===== src/rtl/ssd1309_spi_sink.sv =====
// SSD1309 4-wire SPI display-end receiver: oversamples the link, decodes commands and
// writes data bytes into a page/column framebuffer with horizontal addressing.
module ssd1309_spi_sink #(
    parameter int unsigned SYNC_STAGES = 2,
    parameter int unsigned COLS        = 128,
    parameter int unsigned PAGES       = 8,
    localparam int unsigned CW         = $clog2(COLS),
    localparam int unsigned PW         = $clog2(PAGES)
) (
    input  logic                 clk,
    input  logic                 rst,
    input  logic                 oled_rst,
    input  logic                 spi_cs,
    input  logic                 spi_dc,
    input  logic                 spi_sclk,
    input  logic                 spi_mosi,
    output logic                 fb_we,
    output logic [PW+CW-1:0]     fb_addr,
    output logic [7:0]           fb_wdata,
    output logic                 display_on,
    output logic [7:0]           contrast,
    output logic                 frame_done,
    output logic                 cmd_err
);

    typedef enum logic [1:0] {StIdle, StArg1, StArg2} state_t;

    // Sync vector bit order: {oled_rst, dc, mosi, cs, sclk}; idle levels keep cs/oled_rst high.
    localparam logic [4:0] SyncIdle = 5'b10010;

    logic [SYNC_STAGES-1:0][4:0] sync;
    logic [4:0] synced;
    logic       sclk_prev, cs_prev;

    always_ff @(posedge clk or posedge rst) begin
        if (rst) begin
            sync      <= {SYNC_STAGES{SyncIdle}};
            sclk_prev <= 1'b0;
            cs_prev   <= 1'b1;
        end else begin
            sync      <= {sync[SYNC_STAGES-2:0], {oled_rst, spi_dc, spi_mosi, spi_cs, spi_sclk}};
            sclk_prev <= synced[0];
            cs_prev   <= synced[1];
        end
    end

    logic       s_sclk, s_cs, s_mosi, s_dc, s_oled_rst;
    logic       sclk_rise, cs_rise, byte_done, soft_rst;
    logic [2:0] bit_cnt;
    logic [6:0] shift_reg;
    logic [7:0] rx_byte;

    always_comb begin
        synced     = sync[SYNC_STAGES-1];
        s_sclk     = synced[0];
        s_cs       = synced[1];
        s_mosi     = synced[2];
        s_dc       = synced[3];
        s_oled_rst = synced[4];
        sclk_rise  = s_sclk & ~sclk_prev & ~s_cs;
        cs_rise    = s_cs & ~cs_prev;
        byte_done  = sclk_rise && (bit_cnt == 3'd7);
        rx_byte    = {shift_reg, s_mosi};
        soft_rst   = ~s_oled_rst;
    end

    state_t        state;
    logic [7:0]    opcode;
    logic [CW-1:0] col_start, col_end, col_ptr;
    logic [PW-1:0] page_start, page_end, page_ptr;

    always_ff @(posedge clk or posedge rst) begin
        if (rst) begin
            fb_we      <= 1'b0;
            fb_addr    <= '0;
            fb_wdata   <= 8'h00;
            display_on <= 1'b0;
            contrast   <= 8'h7F;
            frame_done <= 1'b0;
            cmd_err    <= 1'b0;
            state      <= StIdle;
            opcode     <= 8'h00;
            bit_cnt    <= 3'd0;
            shift_reg  <= 7'd0;
            col_start  <= '0;
            col_end    <= CW'(COLS - 1);
            col_ptr    <= '0;
            page_start <= '0;
            page_end   <= PW'(PAGES - 1);
            page_ptr   <= '0;
        end else if (soft_rst) begin
            fb_we      <= 1'b0;
            fb_addr    <= '0;
            fb_wdata   <= 8'h00;
            display_on <= 1'b0;
            contrast   <= 8'h7F;
            frame_done <= 1'b0;
            cmd_err    <= 1'b0;
            state      <= StIdle;
            opcode     <= 8'h00;
            bit_cnt    <= 3'd0;
            shift_reg  <= 7'd0;
            col_start  <= '0;
            col_end    <= CW'(COLS - 1);
            col_ptr    <= '0;
            page_start <= '0;
            page_end   <= PW'(PAGES - 1);
            page_ptr   <= '0;
        end else begin
            fb_we      <= 1'b0;
            frame_done <= 1'b0;

            if (sclk_rise) begin
                shift_reg <= rx_byte[6:0];
                bit_cnt   <= bit_cnt + 3'd1;
            end else if (cs_rise && bit_cnt != 3'd0) begin
                bit_cnt <= 3'd0;
                cmd_err <= 1'b1;
            end

            if (byte_done && s_dc) begin
                state    <= StIdle;
                fb_we    <= 1'b1;
                fb_addr  <= {page_ptr, col_ptr};
                fb_wdata <= rx_byte;
                if (col_ptr == col_end) begin
                    col_ptr <= col_start;
                    if (page_ptr == page_end) begin
                        page_ptr   <= page_start;
                        frame_done <= 1'b1;
                    end else begin
                        page_ptr <= page_ptr + 1'b1;
                    end
                end else begin
                    col_ptr <= col_ptr + 1'b1;
                end
            end else if (byte_done) begin
                unique case (state)
                    StIdle: begin
                        case (rx_byte)
                            8'hAE: display_on <= 1'b0;
                            8'hAF: display_on <= 1'b1;
                            8'hD5, 8'h20, 8'h81, 8'h21, 8'h22: begin
                                opcode <= rx_byte;
                                state  <= StArg1;
                            end
                            default: cmd_err <= 1'b1;
                        endcase
                    end
                    StArg1: begin
                        state <= StIdle;
                        case (opcode)
                            8'h81: contrast <= rx_byte;
                            8'h20: if (rx_byte != 8'h00) cmd_err <= 1'b1;
                            8'h21: begin
                                col_start <= rx_byte[CW-1:0];
                                state     <= StArg2;
                            end
                            8'h22: begin
                                page_start <= rx_byte[PW-1:0];
                                state      <= StArg2;
                            end
                            // Oscillator setting (0xD5) has no effect on this model.
                            default: ;
                        endcase
                    end
                    StArg2: begin
                        state    <= StIdle;
                        col_ptr  <= col_start;
                        page_ptr <= page_start;
                        if (opcode == 8'h21) begin
                            col_end <= rx_byte[CW-1:0];
                        end else begin
                            page_end <= rx_byte[PW-1:0];
                        end
                    end
                    default: state <= StIdle;
                endcase
            end
        end
    end

endmodule

===== config.mk =====
export PLATFORM = ihp-sg13g2
export DESIGN_NAME = ssd1309_spi_sink
export DESIGN_NICKNAME = d
export VERILOG_FILES = /design/src/rtl/ssd1309_spi_sink.sv
export SDC_FILE = /design/constraint.sdc
export NUM_CORES = 1
export LEC_CHECK = 0
export CAP_MARGIN = 0
export CORE_MARGIN = 20
export CORE_UTILIZATION = 66
export DETAILED_ROUTE_END_ITERATION = 12
export DONT_BUFFER_PORTS = 1
export PLACE_DENSITY = 0.9
export SYNTH_ARGS = -nofsm -noshare
export SYNTH_HDL_FRONTEND = slang
export SYNTH_SLANG_ARGS = --single-unit
export TNS_END_PERCENT = 5

===== constraint.sdc =====
create_clock -name clk -period 3.8 [get_ports clk]
set_input_delay 0.19 -clock clk [delete_from_list [all_inputs] [get_ports clk]]
set_output_delay 0.19 -clock clk [all_outputs]
set_load 0.02 [all_outputs]

# Yosys cells after proc, flatten, opt, wreduce, memory -nomap -nowiden
# Index checks and enable logic that the tools add are counted.
# Widths: inputs -> output; s select.
# classes
addsub,3
mul,0
n_div,0
order_cmp,0
eq_ne,34
shift,0
n_mux,75
bitwise_logic,6
n_reduce_logical,19
# ops
op,n
$mux 7,16
$mux 8,12
$mux 3,19
$eq 8x6->1 const B,6
$eq 8x8->1 const B,5
$reduce_and 4->1,7
$mux 10,2
$ne 2x1->1 const B,10
$mux 1,18
$ne 3x1->1 const B,4
$mux 2,5
$reduce_bool 8->1,1
$add 7x1->7 const B,1
$eq 7x7->1,1
$reduce_or 7->1,1
$add 3x1->3 const B,2
$reduce_or 5->1,1
$ne 2x2->1 const B,2
$ne 4x3->1 const B,1
$pmux 1 s2,2
$pmux 2 s2,1
$reduce_and 2->1,2
$and 1x1->1,3
$eq 3x3->1,1
other kinds (10),14
# totals
register_bits,92
latchBits,0
ram_bits,0
romBits,0
inputBits,7
out_inout_bits,30
elab_cells,158
memories,0

# Longest topological paths before layout
# Gate-level depths: netlist of run 1.
# depth
word_depth,11
ltp_mapped,8
mapped_depth_nobuf,6

# Least setup slack after synthesis of run 1
# No wires, ideal clock.
# synth_path
path_kind,reg2reg
start,reg col_ptr[4]
end,reg page_ptr[0]
setup_ps,138
t_arrival_ps,1047
t_required_ps,3662
setup_slack_ps,2615
path_stages_with_launch,8
cell_sequence,dfrbpq_1 > xor2_1 > nand4_1 > o21ai_1 > buf_2 > buf_8 > nand3_1 > a221oi_1
# synth_between
elab_chain_len,3
# synth_lines
element,line_no,text
"start, declared",69,"logic [CW-1:0] col_start, col_end, col_ptr;"
"start signal, assigned",127,col_ptr <= col_start;
"start signal, assigned",135,col_ptr <= col_ptr + 1'b1;
"start signal, assigned",169,col_ptr <= col_start;
$eq 7x7->1,126,if (col_ptr == col_end) begin
$ne 3x2->1 (no line),-,
$reduce_and 3->1 (no line),-,
"end signal, assigned",129,page_ptr <= page_start;
"end signal, assigned",132,page_ptr <= page_ptr + 1'b1;
"end signal, assigned",170,page_ptr <= page_start;
"end, declared",70,"logic [PW-1:0] page_start, page_end, page_ptr;"
# No other way between the ends.
# A chain may end at the register's enable or synchronous reset.

# Worst setup path after layout of run 1
# layout_path
start,reg col_ptr[2]
end,reg col_ptr[1]
# layout_between
elab_chain_len,4
# layout_lines
element,line_no,text
$eq 7x7->1,126,
$mux 7,126,
$mux 7,121,if (byte_done && s_dc) begin
$mux 7,91,end else if (soft_rst) begin
# No other way between the ends.

==> metrics.md, run 1 <==
| Metric | Value |
|---|---|
| Power Dens Cells | 234 nW/um^2 |
| Fill cell count | 476 |
| Gr ovfl total | 0 |
| Final Wtd Congestion | 0.489 |
| CP max FO | 8 |
| Min Clock Period, post-route | 1.71 ns |
| Fin Hold WS | 0.0599 ns |
| Clk_skew | 0.00929 ns |
| FMAX | 0.583 GHz |
| TritonCTS clock tree | built |
| Core region area | 11500 sq um |
| Full die area | 22300 sq um |
| Vias in the first global route | 3307 |
| Clock transition at the registers of the reported paths | 0.04 ns |
| DRT iter0 DRCs | 244 |
| Final period utilization | 0.451 |
| Starting Density | 0.685 |
| Max-fanout violation count | 1 |
| # clock sinks | 92 |
| Post-route ant nets | 0 |
| Cell family with most CP delay | compound AO/OA/AOI/OAI gates |
| Final hold vios | 0 |
| Multiplexer share of the synthesized area | 0.0850 |
| Compound-Gate Fraction of Synth Area | 0.0987 |
| Dpl hpwl | 10.5 mm |
| Mean Syn Cell Area | 18.9 sq um |
| Area share of the largest cell type after synthesis | 0.571 |
| Worst-Skew Late Latency | 0.34 ns |
| Share of the yosys chip area belonging to registers | 0.571 |
| Lkg Pwr | 243 nW |
| Crit path buf inv count | 1 |
| CP Data Required Time | 4.01 ns |
| Unique cell type count in the Yosys netlist | 32 |
| Slew @ Worst Pin | 0.374 ns |
| Synth cell count leaders | dfrbpq_1 (92), inv_1 (38), mux2_1 (37) |
| Root Buffer | buf_4 |
| Drt wl/cell | 30.2 um |
| Worst path cell trace | xor2_1 > nand4_1 > o21ai_1 > buf_1 > mux2_1 > a221oi_1 |
| Post-cts sizing count | 0 |
| Clk buf depth | 2 |
| Status | finished with violations |
| Die Y | 149 um |
| Failing checks | fanout limit |
| CP Capture Type | flop |
| Die width | 149 um |
| Syn Nets | 424 |
| Yosys warnings | 1 |
| XOR/XNOR share of the synthesized area | 0.0221 |
| Max reg flops | 10 |
| Unrepaired setup endpoints after global routing | no |
| Pins over their slew limit | 0 |
| Max capacitance violation total | 0 |
| First-pass GRT wire length | 21.9 mm |
| Most frequent cell after synthesis | dfrbpq_1 |
| Area contributors post-synth | dfrbpq_1 (57%), mux2_1 (8.5%), a22oi_1 (2.7%), nand2_1 (2.7%), inv_1 (2.6%) |
| DR pass1 iterations | 4 |
| I/O Pins | 37 |
| Final setup fails | 0 |
| Pin count of the biggest net entering global routing | 17 |
| Relative slew slack | 0.851 |
| Hold crit path type | input port to asynchronous set/reset pin |
| Area grow syn2layout | 7.26% |
| CTS Buf Count | 17 |
| Synth Cell Area | 7900 sq um |
| CP Data Arrival Time | 1.92 ns |
| Num rows | 28 |
| H-Tree Depth | 4 |
| Fraction of the mapped netlist area in simple logic gates | 0.173 |
| GR Util All Layers | 0.0887 |
| N_taps | 0 |
| Routed vias | 3340 |
| Residual DRC | 0 |
| Main combinational cell family by area after synthesis | simple AND/OR/NAND/NOR gates |
| Worst path slowest cell | o21ai_1 |
| Worst path max stage delay | 0.34 ns |
| Cells after synthesis | 417 |
| Routed wire length | 13.9 mm |
| Yosys top cell by area | dfrbpq_1 |
| Peak supply drop | 2230 uV |
| Most flop-heavy register | fb_addr |
| Final #Nets | 466 |
| Setup CP Type | flop to flop |
| Setup Total Neg Slack | 0 ns |
| Via-per-instance ratio | 7.25 |
| Seq cells post-synth | 92 |
| Startpoint Class | flop |
| Ys flop type | dfrbpq_1 |
| Port Buffer Count | 0 |
| Layout cell share with drive strength beyond 1 | 0.0499 |
| Number of diodes | 0 |
| Antenna violations before repair | 0 |
-- worst register-to-register path, stage by stage (launching register included) --
cell	delay [ns]
dfrbpq_1	0.26
xor2_1	0.17
nand4_1	0.23
o21ai_1	0.34
buf_1	0.24
mux2_1	0.21
a221oi_1	0.14
-- per-layer routing --
layer   track usage  routed length [um]
Metal3        0.129                5870
Metal5            0                   0
Metal2        0.231                7100
Metal4      0.00776                 940
-- worst paths after layout --
path	start	endpoint	slack (ns)	depth (start not counted)
worst max-delay path	col_ptr[2]$_DFFE_PP0P_	col_ptr[1]$_DFFE_PP0P_	2.09	6
worst min-delay path	rst	shift_reg[2]$_DFFE_PP0P_	0.06	1
worst max register to register	col_ptr[2]$_DFFE_PP0P_	col_ptr[1]$_DFFE_PP0P_	2.09	6
worst min register to register	sync[2]$_DFF_PP0_	synced[2]$_DFF_PP0_	0.20	0
max in group asynchronous	rst	col_end[5]$_DFFE_PP1P_	2.78	5
min in group clk	sync[2]$_DFF_PP0_	synced[2]$_DFF_PP0_	0.20	0
-- metrics by stage --
stage	power, W	util	area [sq um]	cells	setup WS (ns)
4_1_cts	0.00198	0.735	8470	461	2.10
2_1_floorplan	0.00141	-	7900	417	1.81
6_report	0.00198	0.735	8470	461	2.09
5_1_grt	0.00203	0.735	8470	461	1.98
3_5_place_dp	0.00143	0.692	7980	435	2.11
3_3_place_gp	0.00143	0.692	7980	435	2.24
-- cells in the final DEF, fill, tap and decap left out, types with 6 or more instances in the layout --
cell type,count
nand4_1,6
a21o_1,6
nor3_1,8
xor2_1,7
nand3_1,20
nor2_1,18
o21ai_1,15
nor2b_1,18
buf_8,16
mux2_1,37
inv_1,42
buf_1,36
and4_1,8
a21oi_1,21
dfrbpq_1,92
nor4_1,7
nand2b_1,13
a22oi_1,20
a221oi_1,7
nand2_1,29
-- repair_timing --
action                                 in CTS  in global routing
hold buffers                                5                  0
setup buffers                               0                  0
endpoints found under the hold margin       5                  0
-- area by class of cell --
cell class	instances	area, sq um	area share
Clock buffer	17	392	0.0463
Clock inverter	4	21.8	0.00257
Inverter	39	214	0.0253
Multi-Input combinational cell	268	2990	0.353
Sequential cell	92	4510	0.532
Timing Repair Buffer	41	343	0.0405
-- logic make-up (layout without fill, tap and decap cells) --
kind of cell,after synthesis,in the layout
AO/OA/AOI/OAI,73,73
XOR/XNOR,12,12
buffers and inverters,57,101
flip-flops,92,92
multiplexers,37,37
AND/OR/NAND/NOR,146,146
-- where the power goes --
part | internal, W | total, W | switching (W)
Clock | 0.000321 | 0.000560 | 0.000239
Sequential | 0.00133 | 0.00134 | 0.0000124
Combinational | 0.0000294 | 0.0000772 | 0.0000477
Total | 0.00168 | 0.00198 | 0.000299
No activity file was read; power rests on OpenSTA's default activity.
==> run 2, diff against run 1 <==
- ABC_AREA: default -> 1
- CORE_UTILIZATION: 66 -> 61
- PLACE_DENSITY: 0.9 -> 0.84
- clock period: 3.8 -> 1.6 ns (I/O delays scaled with it)
==> metrics.md, run 2 <==
| Metric | Value |
|---|---|
| Commonest non-fill, non-tap cell in the layout | nand2_1 |
| Die Y | 153 um |
| DRT iter0 DRCs | 199 |
| Die width | 153 um |
| Syn Nets | 504 |
| Root Buffer | buf_4 |
| Unrepaired setup endpoints after global routing | no |
| Final setup fails | 0 |
| First-pass GRT wire length | 20.3 mm |
| Antenna violations before repair | 0 |
| Drt wl/cell | 22.9 um |
| Ys flop type | dfrbpq_1 |
| Core region area | 12300 sq um |
| Reg power frac | 0.679 |
| Setup Total Neg Slack | 0 ns |
| Vias in the first global route | 3283 |
| Overall Power | 0.00480 W |
| Clk_skew | 0.00615 ns |
| DR pass1 iterations | 4 |
| Status | finished with violations |
| CP max FO | 8 |
| Power Dens Cells | 571 nW/um^2 |
| Area share of the largest cell type after synthesis | 0.582 |
| FMAX | 0.740 GHz |
| Max-fanout violation count | 1 |
| Clock power frac | 0.272 |
| Dpl hpwl | 9.68 mm |
| Port Buffer Count | 0 |
| Int Pwr | 0.00406 W |
| Register area | 4510 sq um |
| Lkg Pwr | 289 nW |
| Gr ovfl total | 0 |
| Unique cell type count in the Yosys netlist | 25 |
| # clock sinks | 92 |
| N_taps | 0 |
| I/O Pins | 37 |
| Post-route ant nets | 0 |
| Min Clock Period, post-route | 1.35 ns |
| Relative slew slack | 0.865 |
| Slew @ Worst Pin | 0.338 ns |
| Num rows | 29 |
| Footprint of the multi-input gates | 2740 sq um |
| Fill cell count | 578 |
| Max capacitance violation total | 0 |
| Pin count of the biggest net entering global routing | 17 |
| Final period utilization | 0.845 |
| P_sw | 0.000748 W |
| Area contributors post-synth | dfrbpq_1 (58%), nand2_1 (13%), o21ai_1 (8.0%), inv_1 (4.8%), nor2_1 (3.6%) |
| Synth cell count leaders | nand2_1 (138), dfrbpq_1 (92), inv_1 (68), o21ai_1 (68), nor2_1 (38) |
| Synth Cell Area | 7740 sq um |
| Number of diodes | 0 |
| CP Capture Type | flop |
| CP Data Arrival Time | 1.55 ns |
| Max reg flops | 10 |
| Layout cell share with drive strength beyond 1 | 0.0583 |
| Comb pwr share | 0.049 |
| TritonCTS clock tree | built |
| Peak supply drop | 9620 uV |
| Full die area | 23300 sq um |
| Share of the yosys chip area belonging to registers | 0.582 |
| Startpoint Class | flop |
| Most frequent cell after synthesis | nand2_1 |
| Sw Ratio | 0.156 |
| Mean Syn Cell Area | 15.6 sq um |
| Clk buf depth | 2 |
| Final hold vios | 0 |
| CTS Buf Count | 17 |
| CP Data Required Time | 1.80 ns |
| H-Tree Depth | 4 |
| Metal4 wire len | 583 um |
| Starting Density | 0.629 |
| Seq cells post-synth | 92 |
| Pins over their slew limit | 0 |
| Failing checks | fanout limit |
| Area grow syn2layout | 8.70% |
| Cells after synthesis | 497 |
| Worst-Skew Late Latency | 0.34 ns |
| Most frequent cells in the layout | nand2_1 (138), dfrbpq_1 (92), inv_1 (71) |
| Yosys warnings | 1 |
| DRT Metal2 WL | 6.93 mm |
| Final #Nets | 554 |
| Yosys top cell by area | dfrbpq_1 |
| Setup CP Type | flop to flop |
| Hold crit path type | input port to flop |
| Routed wire length | 12.6 mm |
| Clock transition at the registers of the reported paths | 0.03 ns |
| Via-per-instance ratio | 6.08 |
| Final Wtd Congestion | 0.485 |
| Residual DRC | 0 |
| Routed vias | 3338 |
| GR Util All Layers | 0.0756 |
| Most flop-heavy register | fb_addr |
| WL Metal3 | 5.06 mm |
run 2: logic make-up after synthesis:
group | share of synthesized area
buffers and inverters | 0.0633
and+or+nand+nor | 0.226
AOI/OAI and AO/OA | 0.100
xor gates and xnor gates | 0.0281
DFF | 0.582
run 2: layout make-up:
cell class	instances	share of cell area
clock buffer	17	0.0466
multi-input combinational	324	0.326
clock inverter	4	0.00259
sequential	92	0.536
timing repair buffer	42	0.0431
inverter	70	0.0459
run 2: path summary, 6_finish.rpt:
| path | endpoint | from | slack (ns) | depth (start not counted) |
|---|---|---|---|---|
| max reg2reg | col_start[2]$_DFFE_PP0P_ | synced[1]$_DFF_PP1_ | 0.25 | 8 |
| max | col_start[2]$_DFFE_PP0P_ | synced[1]$_DFF_PP1_ | 0.25 | 8 |
| max in group asynchronous | page_end[0]$_DFFE_PP1P_ | rst | 0.76 | 5 |
| min reg2reg | synced[1]$_DFF_PP1_ | sync[1]$_DFF_PP1_ | 0.19 | 0 |
| min in group asynchronous | contrast[4]$_DFFE_PP1P_ | rst | 0.32 | 2 |
| min | sync[2]$_DFF_PP0_ | spi_mosi | 0.13 | 1 |
run 2: worst max-delay path: stages (launching register included):
cell and delay (ns):
dfrbpq_1 0.20, nand3_1 0.20, nor2_2 0.13, nand2_2 0.11, nor2_1 0.10, a21o_2 0.17
buf_1 0.17, nand2_1 0.09, o21ai_1 0.06
run 2: through the flow:
step / hold WS, ns / setup slack (ns) / cells / area [sq um] / utilization
global placement: 0.112 / 0.269 / 519 / 7880 / 0.640
CTS: 0.117 / 0.193 / 546 / 8390 / 0.681
detailed placement: 0.113 / 0.207 / 519 / 7880 / 0.640
finish: 0.130 / 0.248 / 549 / 8410 / 0.683
global route: 0.0879 / 0.0888 / 549 / 8410 / 0.683
floorplan: 0.112 / 0.509 / 497 / 7740 / -
run 2: power by group through the flow:
stage          Combinational [W]  Sequential [W]  Clock, W
6_report                0.000237         0.00326   0.00131
2_1_floorplan           0.000173         0.00328         0
4_1_cts                 0.000235         0.00326   0.00133
3_3_place_gp            0.000214         0.00329         0
3_5_place_dp            0.000224         0.00329         0
5_1_grt                 0.000267         0.00327   0.00140
run 2: what timing repair did:
item | CTS | global route
hold buffers | 6 | 0
setup buffers | 0 | 3
hold endpoints to repair | 8 | 0
setup endpoints to repair | 0 | 1
gates resized for setup | 0 | 0
run 2: routing by layer:
| metal | GRT usage | share of wire | vias to the layer above |
|---|---|---|---|
| Metal4 | 0 | 0.046 | 2 |
| Metal2 | 0.208 | 0.55 | 1476 |
| Metal1 | - | - | 1743 |
| Metal3 | 0.107 | 0.40 | 117 |
| Metal5 | 0 | 0.0013 | - |
==> run 3, diff against run 2 <==
- ABC_AREA: 1 -> 0
- CORE_UTILIZATION: 61 -> 56
- PLACE_DENSITY: 0.84 -> 0.81
- clock period: 1.6 -> 1.1 ns (I/O delays scaled with it)
==> metrics.md, run 3 (synthesis gave the netlist of run 1 again) <==
| Metric | Value |
|---|---|
| Setup CP Type | flop to flop |
| Gr ovfl total | 0 |
| Final hold vios | 0 |
| Worst Setup EP | page_ptr[2]$_DFFE_PP0P_ |
| FMAX | 0.762 GHz |
| Flop-to-flop setup slack | -0.21 ns |
| Die width | 159 um |
| Vias in the first global route | 3618 |
| Via-per-instance ratio | 6.65 |
| CP Data Required Time | 1.32 ns |
| Residual DRC | 0 |
| Placed Cells | 533 |
| Area grow syn2layout | 20.8% |
| CP max FO | 4 |
| TritonCTS clock tree | built |
| Core region area | 13400 sq um |
| Dpl hpwl | 11.9 mm |
| Post-Place Setup Slack | -0.239 ns |
| Die Y | 159 um |
| Final setup fails | 47 |
| CP Data Arrival Time | 1.54 ns |
| Lkg Pwr | 312 nW |
| Root Buffer | buf_4 |
| First-pass GRT wire length | 24.5 mm |
| H-Tree Depth | 4 |
| Max reg flops | 10 |
| CP Capture Type | flop |
| Setup Total Neg Slack | -3.81 ns |
| Failing checks | fanout limit, setup timing |
| I/O Pins | 37 |
| Hold Crit Depth | 1 |
| Worst-Skew Late Latency | 0.34 ns |
| Relative slew slack | 0.871 |
| # clock sinks | 92 |
| Starting Density | 0.587 |
| Max capacitance violation total | 0 |
| Pins over their slew limit | 0 |
| Clk buf depth | 2 |
| Min Clock Period, post-route | 1.31 ns |
| Final Wtd Congestion | 0.507 |
| N_taps | 0 |
| GR Util All Layers | 0.0847 |
| Pin count of the biggest net entering global routing | 17 |
| Clock transition at the registers of the reported paths | 0.04 ns |
| Worst Slack Setup Final | -0.213 ns |
| Fill cell count | 564 |
| Num rows | 30 |
| Hold crit path type | input port to flop |
| Layout cell share with drive strength beyond 1 | 0.142 |
| Non-filler cells, final | 571 |
| Routed vias | 3800 |
| Worst Reg-to-Reg Cells | 9 |
| DRT iter0 DRCs | 298 |
| Footprint of the multi-input gates | 3050 sq um |
| RR Endpoint | page_ptr[2]$_DFFE_PP0P_ |
| Worst reg2reg startpoint | bit_cnt[1]$_DFFE_PP0P_ |
| Routed wire length | 15.7 mm |
| Status | finished with violations |
| Final #Nets | 576 |
| Unrepaired setup endpoints after global routing | yes |
| Final period utilization | 1.19 |
| Full die area | 25200 sq um |
| Drt wl/cell | 27.5 um |
| Antenna violations before repair | 0 |
| Most frequent cells in the layout | buf_1 (107), dfrbpq_1 (85), inv_1 (41) |
| Number of diodes | 0 |
| Commonest non-fill, non-tap cell in the layout | buf_1 |
| Overall Power | 0.00692 W |
| Peak supply drop | 8240 uV |
| DR pass1 iterations | 4 |
| Slew @ Worst Pin | 0.325 ns |
| Port Buffer Count | 0 |
| Fin Hold WS | 0.102 ns |
| Startpoint Class | flop |
| Max-fanout violation count | 1 |
| Power Dens Cells | 725 nW/um^2 |
| Most flop-heavy register | fb_addr |
| Crit. Startpoint | bit_cnt[1]$_DFFE_PP0P_ |
| Clk_skew | 0.00409 ns |
| Post-route ant nets | 0 |
| CTS Buf Count | 17 |
| Register area | 4520 sq um |
[run 3: changes by cell type in the layout (fill, tap and decap cells not counted), moves of 8 or more]
| cell | delta |
|---|---|
| o21ai_1 | -53 |
| mux2_1 | +37 |
| nand2_1 | -110 |
| nor2_1 | -24 |
| a22oi_1 | +20 |
| inv_1 | -30 |
| buf_1 | +73 |
| buf_2 | +25 |
| nand2b_1 | +8 |
| nor2b_1 | +16 |
[run 3: critical path: stages (launching register included)]
cell and delay [ns]:
dfrbpq_2 0.20, nand3_1 0.15, buf_2 0.12, buf_1 0.08
nor2_2 0.10, nand3_1 0.11, buf_4 0.12, buf_2 0.08
a221oi_1 0.12, a21o_1 0.12
[run 3: worst min path at each step]
| stage | start | end |
|---|---|---|
| detailed placement | spi_mosi | sync[2]$_DFF_PP0_ |
| CTS | spi_sclk | sync[0]$_DFF_PP0_ |
| finish | spi_sclk | sync[0]$_DFF_PP0_ |
| floorplan | spi_sclk | sync[0]$_DFF_PP0_ |
| global route | spi_sclk | sync[0]$_DFF_PP0_ |
| global placement | spi_sclk | sync[0]$_DFF_PP0_ |
[run 3: final cells by class]
class | count | area share
sequential | 92 | 0.474
multi-input combinational | 268 | 0.319
timing repair buffer | 151 | 0.141
clock buffer | 17 | 0.0411
inverter | 39 | 0.0230
clock inverter | 4 | 0.00228
[run 3: report_power, final]
group,switching (W),internal [W]
sequential,0.0000363,0.00460
clock,0.000828,0.00111
combinational,0.000194,0.000150
[run 3: what timing repair did]
item,in CTS,in global routing
pin swaps,18,15
gates cloned,0,0
hold buffers,6,0
gates resized for setup,18,20
endpoints found under the setup margin,68,76
hold endpoints to repair,9,0
setup buffers,8,3
[run 3: per-stage QoR]
stage | util | cell area (sq um)
floorplan | - | 7900
global placement | 0.652 | 8770
detailed placement | 0.652 | 8770
CTS | 0.703 | 9450
global route | 0.710 | 9540
finish | 0.710 | 9540
[run 3: per-layer routing]
metal | up-vias | GRT usage | routed length, um
Metal5 | - | 0 | 2
Metal4 | 2 | 0.00518 | 1040
Metal3 | 173 | 0.123 | 6530
Metal2 | 1784 | 0.223 | 8150
Metal1 | 1841 | - | -
